### src/rtl/lsu_pkg.sv
// lsu_pkg: shared ALU/LSU codes, LSU state encoding and access helpers.
package lsu_pkg;
  typedef enum logic [3:0] {
    ALU_ADD, ALU_SUB, ALU_SLL, ALU_SLT, ALU_SLTU, ALU_XOR, ALU_SRL, ALU_SRA, ALU_OR, ALU_AND
  } alu_op_e;
  localparam logic [2:0] F3_B  = 3'b000;
  localparam logic [2:0] F3_H  = 3'b001;
  localparam logic [2:0] F3_W  = 3'b010;
  localparam logic [2:0] F3_BU = 3'b100;
  localparam logic [2:0] F3_HU = 3'b101;
  typedef enum logic [1:0] {S_IDLE, S_REQ, S_WAIT, S_DONE} lsu_state_e;
  function automatic logic access_err(input logic wen, input logic [2:0] f3, input logic [1:0] off);
    logic legal;
    logic mis;
    legal = wen ? (f3 inside {F3_B, F3_H, F3_W}) : (f3 inside {F3_B, F3_H, F3_W, F3_BU, F3_HU});
    mis = (f3[1:0] == 2'b01 && off[0]) || (f3[1:0] == 2'b10 && off != 2'b00);
    return !legal || mis;
  endfunction
  function automatic logic [3:0] lane_mask(input logic wen, input logic [2:0] f3, input logic [1:0] off);
    return !wen ? 4'b1111 : f3[1:0] == 2'b00 ? 4'b0001 << off : f3[1:0] == 2'b01 ? 4'b0011 << off : 4'b1111;
  endfunction
  function automatic logic [31:0] lane_data(input logic [2:0] f3, input logic [31:0] d);
    return f3[1:0] == 2'b00 ? {4{d[7:0]}} : f3[1:0] == 2'b01 ? {2{d[15:0]}} : d;
  endfunction
endpackage

### src/rtl/lsu_align.sv
// lsu_align: byte-lane extraction and sign/zero extension of a load word.
module lsu_align
  import lsu_pkg::*;
(
  input  logic [31:0] i_rdata,
  input  logic [1:0]  i_off,
  input  logic [2:0]  i_funct3,
  output logic [31:0] o_data
);
  logic [31:0] w_sh;
  assign w_sh = i_rdata >> {i_off, 3'b000};
  always_comb begin
    o_data = i_funct3 == F3_B  ? {{24{w_sh[7]}}, w_sh[7:0]} :
             i_funct3 == F3_H  ? {{16{w_sh[15]}}, w_sh[15:0]} :
             i_funct3 == F3_W  ? w_sh :
             i_funct3 == F3_BU ? {24'd0, w_sh[7:0]} :
             i_funct3 == F3_HU ? {16'd0, w_sh[15:0]} : 32'd0;
  end
endmodule

### src/rtl/lsu.sv
// lsu: single-outstanding RV32 load/store unit with request/response memory port.
module lsu
  import lsu_pkg::*;
(
  input  logic        clk,
  input  logic        rst,
  input  logic        in_valid,
  output logic        in_ready,
  input  logic        in_wen,
  input  logic [2:0]  in_funct3,
  input  logic [31:0] in_addr,
  input  logic [31:0] in_wdata,
  output logic        mem_req_valid,
  input  logic        mem_req_ready,
  output logic [31:0] mem_addr,
  output logic        mem_wen,
  output logic [3:0]  mem_wmask,
  output logic [31:0] mem_wdata,
  input  logic        mem_rsp_valid,
  input  logic [31:0] mem_rdata,
  output logic        out_valid,
  input  logic        out_ready,
  output logic [31:0] out_rdata,
  output logic        out_err
);
  lsu_state_e  r_state, w_next;
  logic        r_wen, r_err;
  logic [2:0]  r_f3;
  logic [1:0]  r_off;
  logic [3:0]  r_mask;
  logic [31:0] r_maddr, r_mwdata, r_rdata, w_load;
  logic        w_acc, w_err;
  assign w_acc = in_valid && in_ready;
  assign w_err = access_err(in_wen, in_funct3, in_addr[1:0]);
  always_comb begin
    w_next = r_state;
    case (r_state)
      S_IDLE:  w_next = w_acc ? (w_err ? S_DONE : S_REQ) : S_IDLE;
      S_REQ:   w_next = mem_req_ready ? S_WAIT : S_REQ;
      S_WAIT:  w_next = mem_rsp_valid ? S_DONE : S_WAIT;
      S_DONE:  w_next = out_ready ? S_IDLE : S_DONE;
      default: w_next = S_IDLE;
    endcase
  end
  always_ff @(posedge clk or posedge rst) begin
    if (rst) r_state <= S_IDLE;
    else r_state <= w_next;
  end
  // Memory-side fields are only refreshed for legal accesses so an error never disturbs the bus.
  always_ff @(posedge clk or posedge rst) begin
    if (rst) begin
      r_wen    <= 1'b0;
      r_err    <= 1'b0;
      r_f3     <= 3'd0;
      r_off    <= 2'd0;
      r_mask   <= 4'd0;
      r_maddr  <= 32'd0;
      r_mwdata <= 32'd0;
      r_rdata  <= 32'd0;
    end else begin
      if (w_acc) begin
        r_f3    <= in_funct3;
        r_off   <= in_addr[1:0];
        r_err   <= w_err;
        r_rdata <= 32'd0;
        if (!w_err) begin
          r_wen    <= in_wen;
          r_maddr  <= {in_addr[31:2], 2'b00};
          r_mask   <= lane_mask(in_wen, in_funct3, in_addr[1:0]);
          r_mwdata <= lane_data(in_funct3, in_wdata);
        end
      end
      if (r_state == S_WAIT && mem_rsp_valid) r_rdata <= r_wen ? 32'd0 : w_load;
    end
  end
  lsu_align u_align (
    .i_rdata (mem_rdata),
    .i_off   (r_off),
    .i_funct3(r_f3),
    .o_data  (w_load)
  );
  assign in_ready      = r_state == S_IDLE;
  assign mem_req_valid = r_state == S_REQ;
  assign mem_addr      = r_maddr;
  assign mem_wen       = r_wen;
  assign mem_wmask     = r_mask;
  assign mem_wdata     = r_mwdata;
  assign out_valid     = r_state == S_DONE;
  assign out_rdata     = r_rdata;
  assign out_err       = r_err;
endmodule
### config.mk
export PLATFORM = ihp-sg13g2
export DESIGN_NAME = lsu
export DESIGN_NICKNAME = d
export VERILOG_FILES = /design/src/rtl/lsu_pkg.sv /design/src/rtl/lsu_align.sv /design/src/rtl/lsu.sv
export SDC_FILE = /design/constraint.sdc
export NUM_CORES = 1
export LEC_CHECK = 0
export BUFFER_PORTS_ARGS = -buffer_cell sg13g2_buf_4
export CAP_MARGIN = 5
export CORE_MARGIN = 35
export CORE_UTILIZATION = 40
export CTS_BUF_LIST = sg13g2_buf_8
export DETAILED_ROUTE_END_ITERATION = 12
export PLACE_DENSITY = 0.73
export SYNTH_ARGS = -nofsm -noshare
export SYNTH_HDL_FRONTEND = slang
export SYNTH_HIERARCHICAL = 1
export SYNTH_SLANG_ARGS = --single-unit
### constraint.sdc
create_clock -name clk -period 3 [get_ports clk]
set_input_delay 0.15 -clock clk [delete_from_list [all_inputs] [get_ports clk]]
set_output_delay 0.15 -clock clk [all_outputs]
set_load 0.005 [all_outputs]
Word-level counts from Yosys, hierarchy flattened
Cells that the tools add are included.

cells by class
  equality and inequality tests = 13
  shifts and indexed selects = 3
  muxes and demuxes = 20
  bitwise operators = 1
  reduce and logical (&&, ||, !) cells = 16

operator list
  kind                                                                   number
  32-bit 2-to-1 mux                                                      9
  32-bit by 5-bit >> shifter with 32-bit output                          1
  16-bit 2-to-1 mux                                                      1
  3-bit equality test, second input constant                             4
  4-bit 2-to-1 mux                                                       3
  2-bit 2-to-1 mux                                                       4
  2-bit case mux with 4 select lines                                     1
  2-bit equality test, second input constant                             3
  3-bit by 1-bit equality test with 1-bit output, second input constant  2
  3-bit by 2-bit equality test with 1-bit output, second input constant  2
  3-bit zero test                                                        2
  5-bit nonzero test                                                     1
  2-bit by 1-bit equality test with 1-bit output, second input constant  2
  1-bit logical AND                                                      4
  2-bit zero test                                                        2
  2-bit nonzero test                                                     2
  1-bit by 2-bit << shifter with 4-bit output, first input constant      1
  2-bit by 2-bit << shifter with 4-bit output, first input constant      1
  3-bit nonzero test                                                     1
  1-bit logical OR                                                       2
  1-bit 2-to-1 mux                                                       2
  2-bit AND reduction                                                    1
  1-bit zero test                                                        1
  1-bit NOT                                                              1

word-level totals
  register bits after elaboration = 107
  input bits = 106
  output and inout port bits = 105
  word-level logic and storage cells = 62

Longest topological paths before layout
Gate-level depths: netlist of the first run.

  depth in word-level cells = 8
  depth in mapped cells = 8
  mapped depth without buffers = 6

Modules after synthesis
The synthesis of the first run kept the hierarchy.

modules (own cells, without submodules)
  module     instances  cells an instance  area an instance (um^2)  seq. area each (um^2)
  lsu        1          348                8176.2                   5241.8
  lsu_align  1          118                1229.9                   0.0

Worst setup path before layout of the first run
Ideal clock, no wire load.

  kind = flip-flop to flip-flop
  start point = register r_off[1]
  end point = register r_rdata[24], in the netlist out_rdata[24]
  setup time = 0.119 ns
  arrival time = 0.971 ns
  required time = 2.881 ns
  slack = 1.910 ns
  cell stages (with the launch flop) = 9
  path buffers = 2
  period minus slack after synthesis = 1.090 ns
  path through = dfrbpq_1 buf_4 mux2_1 mux2_1 a21o_1 buf_4 a21o_1 a22oi_1 inv_1

between the ends
  cells in the longest elaborated chain, start to end = 6

RTL lines
  what                                               line             RTL
  from (decl)                                        lsu.sv:29        logic [1:0] r_off;
  from (signal assigned)                             lsu.sv:63        r_off <= in_addr[1:0];
  32-bit by 5-bit >> shifter with 32-bit output (*)  lsu_align.sv:11  assign w_sh = i_rdata >> {i_off, 3'b000};
  32-bit 2-to-1 mux                                  lsu_align.sv:15  i_funct3 == F3_W ? w_sh :
  32-bit 2-to-1 mux                                  lsu_align.sv:14  i_funct3 == F3_H ? {{16{w_sh[15]}}, w_sh[15:0]} :
  32-bit 2-to-1 mux (*)                              lsu_align.sv:13  o_data = i_funct3 == F3_B ? {{24{w_sh[7]}}, w_sh[7:0]} :
  via w_load[24]                                     lsu.sv:31        logic [31:0] r_maddr, r_mwdata, r_rdata, w_load;
  32-bit 2-to-1 mux (*) (2 in series)                lsu.sv:73        if (r_state == S_WAIT && mem_rsp_valid) r_rdata <= r_wen ? 32'd0 : w_load;
  to (signal assigned)                               lsu.sv:73
  to (decl)                                          lsu.sv:31

Mark *: on every way through the listed nets, which the timed path passes. The rest lies on a longest branch.
A chain may end at the register's enable or synchronous reset.

Final worst setup path of the first run
  start point = register r_state[1]
  end point = register r_maddr[8], in the netlist mem_addr[8]

between the ends
  cells in the longest elaborated chain, start to end = 3

RTL lines
  what                           line       RTL
  from (decl)                    lsu.sv:26  lsu_state_e r_state, w_next;
  from (signal assigned)         lsu.sv:47  else r_state <= w_next;
  2-bit zero test                lsu.sv:82  assign in_ready = r_state == S_IDLE;
  1-bit logical AND              lsu.sv:33  assign w_acc = in_valid && in_ready;
  2-bit AND reduction (no line)  n/a
  to (signal assigned)           lsu.sv:68  r_maddr <= {in_addr[31:2], 2'b00};
  to (decl)                      lsu.sv:31

No other way between the ends.

==> run metrics, run 1 <==
Placed Cells 696; CTS tree built; final WL 26400 um; # rows 39; Initial DRC Count 187; status finished with violations; CP Max Fanout 8; Slowest cell on crit path buf_1; Sum Neg Setup Slack 0 ns; drt first pass iters 4; sequential share of the synthesized area 55.7%; share of cells above drive strength 1 32.2%; area grow syn2layout 37.2%; CP arrival 1.67 ns; Worst Setup Start Kind flop; Ports 211; Synth area leaders dfrbpq_1, mux2_1, a22oi_1; minimum clock period 1.56 ns; initial antenna violation count 0; post-cts resize count 0; tap cells 0; worst r2r src r_state[1]; Post-DP HPWL 22900 um; ant diodes 0; crit path buf inv count 3; number of port buffers 208; Mapped Cells 466; Yosys top cell area share 55.7%; Largest stage delay, worst path 0.25 ns; most frequent cells in the layout buf_4, dfrbpq_1, mux2_1; FF-to-FF End mem_addr[8]; number of remaining DRC errors 0; Post-Layout Cell Count 718; vias in the first global route 4604; clock buffer depth 2; Top cell by count, worst path buf_1; Post-DRT Antenna Nets 0; worst-margin pin slew 0.461 ns; #FFs+latches synth 107; Reg2Reg Setup Slack 1.44 ns; gpl congestion 0.606; Inserted Clock Buffers 17; Crit Path Class reg2reg; Die Height 223 um; crit path capture type flop; first-pass GRT wire length 38200 um; Setup Buffers After CTS 0; Layout Nets 821; f_max 641 MHz; Avg WL per Cell 36.8 um; initial core utilization 41.7%; Synth area leader dfrbpq_1; CP Cell Sequence nor2_2 -> nand2_2 -> nor2_2 -> buf_1 -> buf_1 -> buf_1 -> mux2_1; die extent in x 223 um; Remaining Overflow, GRT 0; clk slew on worst S/H paths 0.03 ns; final worst slack 1.44 ns; final hold slack 0.109 ns; total number of vias 4283; Sink Count 107; Core Box Area 22600 sq um; pre-CTS setup slack 1.35 ns; clk root buf buf_8; routed vias/inst 5.97; Max IR drop VDD 7.09 mV; Static Leak 717 nW; Max-Cap Viols 0; Stages on worst setup path 7; Clk Latency, worst-skew pair 0.23 ns; violated checks fanout limit; Worst Skew 0.00413 ns; crit path launch r_state[1]; max-fanout violation count 1; hold buffer count at CTS 0; Unique masters post-synth 25; setup violators final 0; Hold Vio Cnt, Final 0; CP required 3.11 ns; largest net degree at the start of global routing 17; period utilization 52.0%; hold crit path type in2reg; FF-to-FF path depth 7; Max Slew Vio Count 0; die area 49900 sq um; most common cell after layout, fill and taps aside buf_4; Pwr per Cell Area 460 nW/um^2; Rel. slew slack 81.6%; cell family with most CP delay buffers and inverters; Post-Syn Area per Cell 20.2 sq um; H-tree depth 4; post-synthesis cell area 9410 sq um; RSZ-0062 raised after global routing no; yosys warns 4; gr usage total 6.91%; CP endpoint mem_addr[8]
==> cells in the mapped netlist, drive strengths merged <==
| library cell | count |
|---|---|
| buf | 30 |
| nor2b | 20 |
| nand3b | 1 |
| nand2b | 2 |
| a221oi | 1 |
| nor4 | 1 |
| o21ai | 37 |
| a21o | 9 |
| mux2 | 97 |
| inv | 40 |
| nor2 | 8 |
| a22oi | 41 |
| and2 | 19 |
| a21oi | 27 |
| mux4 | 1 |
| tielo | 1 |
| dfrbpq | 107 |
| nand2 | 23 |
| nor3 | 1 |
==> metal layers <==
| metal | share of wire, % | track usage, % | vias up | wire length, um |
|---|---|---|---|---|
| Metal1 | - | - | 2215 | - |
| Metal2 | 48 | 15.5 | 1973 | 12600 |
| Metal3 | 49 | 12.3 | 95 | 13000 |
| Metal4 | 3.1 | 0.0931 | 0 | 806 |
| Metal5 | 0 | 0 | - | 0 |
==> power breakdown <==
group,switching (mW),internal (mW)
combinational,0.824,1.20
clock,0.329,0.418
sequential,0.302,2.87
==> registers in the layout, indices dropped and copies added, names as in the netlist <==
register / flops
r_f3: 3
r_off: 2
out_rdata: 32
mem_wmask: 4
r_state: 2
mem_wdata: 32
mem_wen: 1
mem_addr: 30
out_err: 1
==> through the flow <==
step | power (mW) | util [%] | cell area, sq um
2_1_floorplan | 4.02 | - | 9410
3_3_place_gp | 5.20 | 55.3 | 12500
3_5_place_dp | 5.25 | 55.3 | 12500
4_1_cts | 6.01 | 57.2 | 12900
5_1_grt | 6.25 | 57.2 | 12900
6_report | 5.94 | 57.2 | 12900
==> cell type report <==
class	count	area [sq um]
Tie cell	2	14.5
Clock buffer	17	401
Timing Repair Buffer	259	3390
Clock inverter	5	27.2
Sequential cell	107	5240
Fill cell	1158	9670
Inverter	40	218
Multi-Input combinational cell	288	3610
==> cells by family (layout without fill, tap and decap cells) <==
logic type             after synthesis  after routing  synth area share (%)
buffers and inverters               70            321                  5.79
muxes                               98             98                  19.1
and+or+nand+nor                     75             75                  6.96
AOI/OAI and AO/OA                  115            115                  12.3
other                                1              2                0.0772
DFF                                107            107                  55.7
==> worst min-delay path by stage <==
stage                startpoint      endpoint  slack (ns)  cells past startpoint
finish              in_addr[20]  mem_addr[20]        0.11                      2
global route        in_addr[24]  mem_addr[24]        0.08                      2
CTS                 in_addr[27]  mem_addr[27]        0.08                      2
detailed placement      out_err       out_err        0.29                      2
global placement        out_err       out_err        0.28                      2
floorplan              r_off[1]      r_off[1]        0.27                      2
==> worst register-to-register path: cells and delay by family (launching register included) <==
family | cells | stage delay (ns)
buffers and inverters | 3 | 0.66
multiplexers | 1 | 0.21
flip-flops | 1 | 0.23
AND/OR/NAND/NOR | 3 | 0.35
No activity file was read; power rests on OpenSTA's default activity.
==> run 2, diff against run 1 <==
--- a/config.mk
+++ b/config.mk
@@ -5,13 +5,14 @@
 export SDC_FILE = /design/constraint.sdc
 export NUM_CORES = 1
 export LEC_CHECK = 0
+export ABC_AREA = 1
 export BUFFER_PORTS_ARGS = -buffer_cell sg13g2_buf_4
 export CAP_MARGIN = 5
 export CORE_MARGIN = 35
 export CORE_UTILIZATION = 40
 export CTS_BUF_LIST = sg13g2_buf_8
 export DETAILED_ROUTE_END_ITERATION = 12
-export PLACE_DENSITY = 0.73
+export PLACE_DENSITY = 0.74
 export SYNTH_ARGS = -nofsm -noshare
 export SYNTH_HDL_FRONTEND = slang
 export SYNTH_HIERARCHICAL = 1
==> constraint.sdc (replaced) <==
create_clock -name clk -period 1.3 [get_ports clk]
set_input_delay 0.065 -clock clk [delete_from_list [all_inputs] [get_ports clk]]
set_output_delay 0.065 -clock clk [all_outputs]
set_load 0.005 [all_outputs]
==> run 2 against run 1 <==
Net effect: the flow still finishes with violations (fanout limit); final area increased by 14%; register-to-register slack got worse by 1.3 ns; via count increased by 38%; die area increased by 8.8%; highest routed layer unchanged.
==> run metrics, run 2 <==
minimum clock period 1.20 ns (-0.355 ns); number of remaining DRC errors 0 (unchanged); Post-Layout Cell Count 1051 (+46%); Synth area leader dfrbpq_1; CP required 1.41 ns (-1.70 ns); Reg2Reg Setup Slack 0.1 ns (-1.34 ns); final hold slack 0.0152 ns (-0.0934 ns); status finished with violations; gpl congestion 0.547 (-9.7%); H-tree depth 4 (unchanged); # rows 42 (+7.7%); Crit Path Class reg2reg; CP arrival 1.31 ns (-0.36 ns); Ports 211 (unchanged); FF-to-FF End out_rdata[0]; period utilization 92.6% (+41 points); Max Slew Vio Count 0 (unchanged); f_max 830 MHz (+29%); Initial DRC Count 299 (+60%); Post-DRT Antenna Nets 0 (unchanged); clk root buf buf_8; #FFs+latches synth 107 (unchanged); CTS tree built; initial core utilization 41.1% (-0.53 points); Hold Crit Start in_addr[18]; CP Max Fanout 8 (unchanged); Layout Nets 1154 (+41%); Worst Skew 0.00623 ns (+0.00211 ns); Metal2 wire length 16900 um (+34%); synth cell count leaders nand2_1, nand3_1, dfrbpq_1, inv_1, o21ai_1; max-fanout violation count 1 (unchanged); filler instances 1466 (+27%); first-pass GRT wire length 45100 um (+18%); yosys warns 4 (unchanged); Hold Vio Cnt, Final 0 (unchanged); Mapped Cells 739 (+59%); register area 5240 sq um (unchanged); ant diodes 0 (unchanged); Static Leak 802 nW (+12%); drt first pass iters 4 (unchanged); largest net degree at the start of global routing 17 (unchanged); Post-Syn Area per Cell 14.4 sq um (-29%); most frequent cells in the layout nand2_1, buf_4, nand3_1; Avg WL per Cell 29.9 um (-19%); Unique masters post-synth 25 (unchanged); worst hold endpoint mem_addr[18]; Rel. slew slack 84.3% (+2.6 points); Core Box Area 25800 sq um (+14%); setup violators final 0 (unchanged); Max IR drop VDD 9.20 mV (+30%); Cell Area, Placed 13700 sq um (+10%); hold crit path type in2reg; Overall Power 13.7 mW (+130%); gr usage total 7.50% (+0.59 points); die extent in x 233 um (+4.3%); Placed Cells 996 (+43%); post-synthesis cell area 10600 sq um (+13%); Remaining Overflow, GRT 0 (unchanged); top-count cell post-synth nand2_1; die area 54300 sq um (+8.8%); Yosys top cell area share 49.3% (-6.4 points); clk slew on worst S/H paths 0.04 ns (about the same); routed vias/inst 5.61 (-6.0%); worst r2r src r_off[0]; crit path capture type flop; vias in the first global route 6095 (+32%); total number of vias 5893 (+38%); area grow syn2layout 38.3%; Metal3 wire length 13100 um (+1.1%); Synth area leaders dfrbpq_1, nand2_1, nand3_1; sequential share of the synthesized area 49.3% (-6.4 points); Die Height 233 um (+4.3%); final instance area 14700 sq um (+14%); violated checks fanout limit; Inserted Clock Buffers 17 (unchanged); RSZ-0062 raised after global routing no; most common cell after layout, fill and taps aside nand2_1; Clk Latency, worst-skew pair 0.24 ns (about the same); routed wl Metal4 1410 um (+75%); Worst Setup Start Kind flop; Max-Cap Viols 0 (unchanged); number of port buffers 208 (unchanged); initial antenna violation count 0 (unchanged); FF-to-FF path depth 9 (+2); Sink Count 107 (unchanged); Pwr per Cell Area 933 nW/um^2 (+100%); worst-margin pin slew 0.394 ns (-0.0662 ns); Post-DP HPWL 25900 um (+13%); hold depth 3 (+1); multi-input logic area 4210 sq um (+17%); share of cells above drive strength 1 25.0% (-7.1 points); commonest register cell after synthesis dfrbpq_1; tap cells 0 (unchanged); final WL 31400 um (+19%); clock buffer depth 2 (unchanged); Sum Neg Setup Slack 0 ns (unchanged)
==> run 2: cell types whose count changed in the layout (fill, tap and decap cells not counted), moves of 28 or more <==
| cell | delta |
|---|---|
| buf_1 | +28 |
| nand2_1 | +219 |
| mux2_1 | -88 |
| nand3_1 | +117 |
| a22oi_1 | -41 |
| dlygate4sd3_1 | +31 |
==> run 2: power breakdown <==
group / internal [mW] / switching [mW]
Clock: 0.966 / 0.796
Combinational: 2.51 / 2.40
Sequential: 6.45 / 0.609
==> run 2: cell type report <==
class,count,area share [%]
Clock inverter,5,0.185
Inverter,69,2.83
Sequential cell,107,35.6
Multi-Input combinational cell,508,28.7
Timing Repair Buffer,343,29.8
Tie cell,2,0.0987
Clock buffer,17,2.73
==> run 2: metrics by stage <==
step           utilization, %  setup WS [ns]
2_1_floorplan               -         0.0904
3_5_place_dp             53.2        -0.0745
4_1_cts                  56.6        0.00283
3_3_place_gp             53.2      -0.000393
5_1_grt                  56.9        0.00435
6_report                 56.9         0.0956
==> run 2: how the worst max path moves through the flow <==
stage          startpoint       endpoint  slack, ns  depth (start not counted)
6_report         r_off[0]   out_rdata[0]        0.1                          9
5_1_grt        r_state[1]    mem_addr[4]      0.004                          8
4_1_cts        r_state[1]  mem_wdata[27]      0.003                          8
3_5_place_dp   r_state[1]  mem_wdata[27]      -0.07                          7
3_3_place_gp   r_state[1]   mem_addr[30]    -0.0004                          7
2_1_floorplan         rst   mem_addr[10]       0.09                          1
==> run 2: metal layers <==
metal | global-route usage (%) | part of all wire (%)
Metal5 | 0 | 0
Metal4 | 0.368 | 4.5
Metal3 | 11.4 | 42
Metal2 | 19.0 | 54
==> run 2: timing repair <==
action | in CTS | in global routing
setup endpoints to repair | 32 | 56
hold endpoints to repair | 27 | 4
gates resized for setup | 0 | 7
setup buffers | 2 | 0
hold buffers | 27 | 4
pin swaps | 1 | 0
==> run 2: worst max-delay path, cell delays in order, from the launching register on <==
cell	delay, ns
dfrbpq_1	0.24
buf_2	0.15
buf_1	0.15
buf_1	0.14
nor2_1	0.05
a21oi_1	0.07
nand2_1	0.06
a21oi_1	0.08
inv_1	0.05
o21ai_1	0.09
==> run 2: cells by family after synthesis <==
logic type	synth area share, %
AND/OR/NAND/NOR	30.2
flip-flops	49.3
multiplexers	1.54
AO/OA/AOI/OAI	7.85
other	0.0683
buffers and inverters	11.0
==> run 3, diff against run 2 <==
--- a/config.mk
+++ b/config.mk
@@ -8,7 +8,6 @@
 export ABC_AREA = 1
 export BUFFER_PORTS_ARGS = -buffer_cell sg13g2_buf_4
 export CAP_MARGIN = 5
-export CORE_MARGIN = 35
 export CORE_UTILIZATION = 40
 export CTS_BUF_LIST = sg13g2_buf_8
 export DETAILED_ROUTE_END_ITERATION = 12
==> run 3 against run 2 <==
Net effect: highest routed layer unchanged; total power shrank 1.4%; critical path depth shrank 2; largest power group unchanged; largest cell class unchanged; register-to-register slack gained 0.04 ns; the run still ends with fanout limit unresolved; critical path type unchanged.
==> run metrics, run 3 (synthesis gave the netlist of run 2 again) <==
status finished with violations; violated checks fanout limit; Clk Latency, worst-skew pair 0.23 ns (about the same); Inserted Clock Buffers 17 (unchanged); Die Height 198 um (-15%); Avg WL per Cell 25.5 um (-15%); gr usage total 9.22% (+1.7 points); largest net degree at the start of global routing 17 (unchanged); routed vias/inst 5.47 (-2.4%); most common cell after layout, fill and taps aside nand2_1; Post-DRT Antenna Nets 0 (unchanged); die extent in x 198 um (-15%); clock buffer depth 2 (unchanged); Sink Count 107 (unchanged); H-tree depth 4 (unchanged); filler instances 1441 (-1.7%); Rel. slew slack 85.6% (+1.3 points); Pwr per Cell Area 918 nW/um^2 (-1.7%); Core Util, Final 57.0% (+0.13 points); die area 39200 sq um (-28%); number of port buffers 208 (unchanged); final hold slack 0.0112 ns (-0.00405 ns); routed wl Metal4 594 um (-58%); Crit Path Class reg2reg; hold depth 3 (unchanged); worst-margin pin slew 0.361 ns (-0.0333 ns); Static Leak 805 nW (+0.38%); CP required 1.41 ns (about the same); Metal3 wire length 11100 um (-16%); register area 5250 sq um (about the same); tap cells 0 (unchanged); worst hold endpoint mem_addr[26]; Core Box Area 25800 sq um (unchanged); clk root buf buf_8; FF-to-FF End mem_wdata[3]; Max Slew Vio Count 0 (unchanged); final instance area 14700 sq um (+0.22%); pre-CTS setup slack 0.101 ns (+0.175 ns); total number of vias 5785 (-1.8%); Hold Vio Cnt, Final 0 (unchanged); period utilization 89.9% (-2.8 points); Worst Skew 0.00391 ns (-0.00232 ns); Ports 211 (unchanged); Max-Cap Viols 0 (unchanged); Remaining Overflow, GRT 0 (unchanged); crit path capture type flop; f_max 856 MHz (+3.1%); share of cells above drive strength 1 25.2% (+0.14 points); Hold Crit Start in_addr[26]; Reg2Reg Setup Slack 0.13 ns (+0.04 ns); Metal2 wire length 15300 um (-9.2%); # rows 42 (unchanged); drt first pass iters 6 (+2); ant diodes 0 (unchanged); setup violators final 0 (unchanged); Initial DRC Count 344 (+15%); Sum Neg Setup Slack 0 ns (unchanged); number of remaining DRC errors 0 (unchanged); worst r2r src r_state[1]; Post-DP HPWL 22000 um (-15%); Cell Area, Placed 13800 sq um (+0.42%); first-pass GRT wire length 41200 um (-8.7%); area grow syn2layout 38.6%; final WL 27000 um (-14%); max-fanout violation count 1 (unchanged); hold crit path type in2reg; multi-input logic area 4210 sq um (about the same); clk slew on worst S/H paths 0.03 ns (about the same); CTS tree built; CP Max Fanout 8 (unchanged); initial antenna violation count 0 (unchanged); Max IR drop VDD 23.3 mV (+150%); Layout Nets 1160 (+0.52%); final worst slack 0.132 ns (+0.0361 ns); uppermost layer routed Metal4; minimum clock period 1.17 ns (-0.0361 ns); FF-to-FF path depth 7 (-2); gpl congestion 0.542 (-0.91%); CP arrival 1.28 ns (-0.03 ns); vias in the first global route 5929 (-2.7%); initial core utilization 41.1% (unchanged); most frequent cells in the layout nand2_1, buf_4, nand3_1; RSZ-0062 raised after global routing no; Worst Setup Start Kind flop
## run 3: cell count changes in the layout (fill, tap and decap cells not counted), sizes merged
cell,before,now
dlygate4sd3,31,30
buf,329,336
## run 3: worst max-delay path, stage by stage (launching register included)
cell and delay [ns]:
dfrbpq_1 0.20, nor2_2 0.07, and2_1 0.13, buf_1 0.16, buf_2 0.16, buf_1 0.16
nand3_1 0.11, nand2_1 0.06
## run 3: metrics by stage
step	power, mW	cells
after floorplan	9.12	740
final	13.5	1057
after global placement	11.7	1002
after global routing	14.3	1057
after CTS	13.6	1053
after detailed placement	11.8	1003
## run 3: worst max path at each step
stage               startpoint       endpoint  slack, ns
finish              r_state[1]   mem_wdata[3]       0.13
global route        r_state[1]  mem_wdata[17]       0.02
CTS                 r_state[1]   mem_addr[22]       0.09
detailed placement  r_state[1]   mem_addr[22]       0.10
global placement      r_off[0]   out_rdata[1]       0.12
floorplan                  rst   mem_addr[10]       0.09
## run 3: area by class of cell
type                       instances  share of cell area, %
sequential                       107                   35.6
timing repair buffer             349                   30.0
multi-input combinational        508                   28.6
inverter                          69                   2.82
clock buffer                      17                   2.72
clock inverter                     5                  0.185
tie                                2                 0.0985
## run 3: power by group
group	switching, mW	internal (mW)
combinational	2.23	2.48
sequential	0.599	6.46
clock	0.791	0.965
## run 3: repair_timing
item | in CTS | in global routing
setup buffers | 0 | 2
gates resized for setup | 0 | 3
setup endpoints to repair | 0 | 8
hold buffers | 28 | 2
hold endpoints to repair | 28 | 2
## run 3: routing by layer
metal	up-vias	global-route usage, %
Metal1	3079	-
Metal2	2610	24.6
Metal3	96	13.5
Metal4	0	0
Metal5	-	0
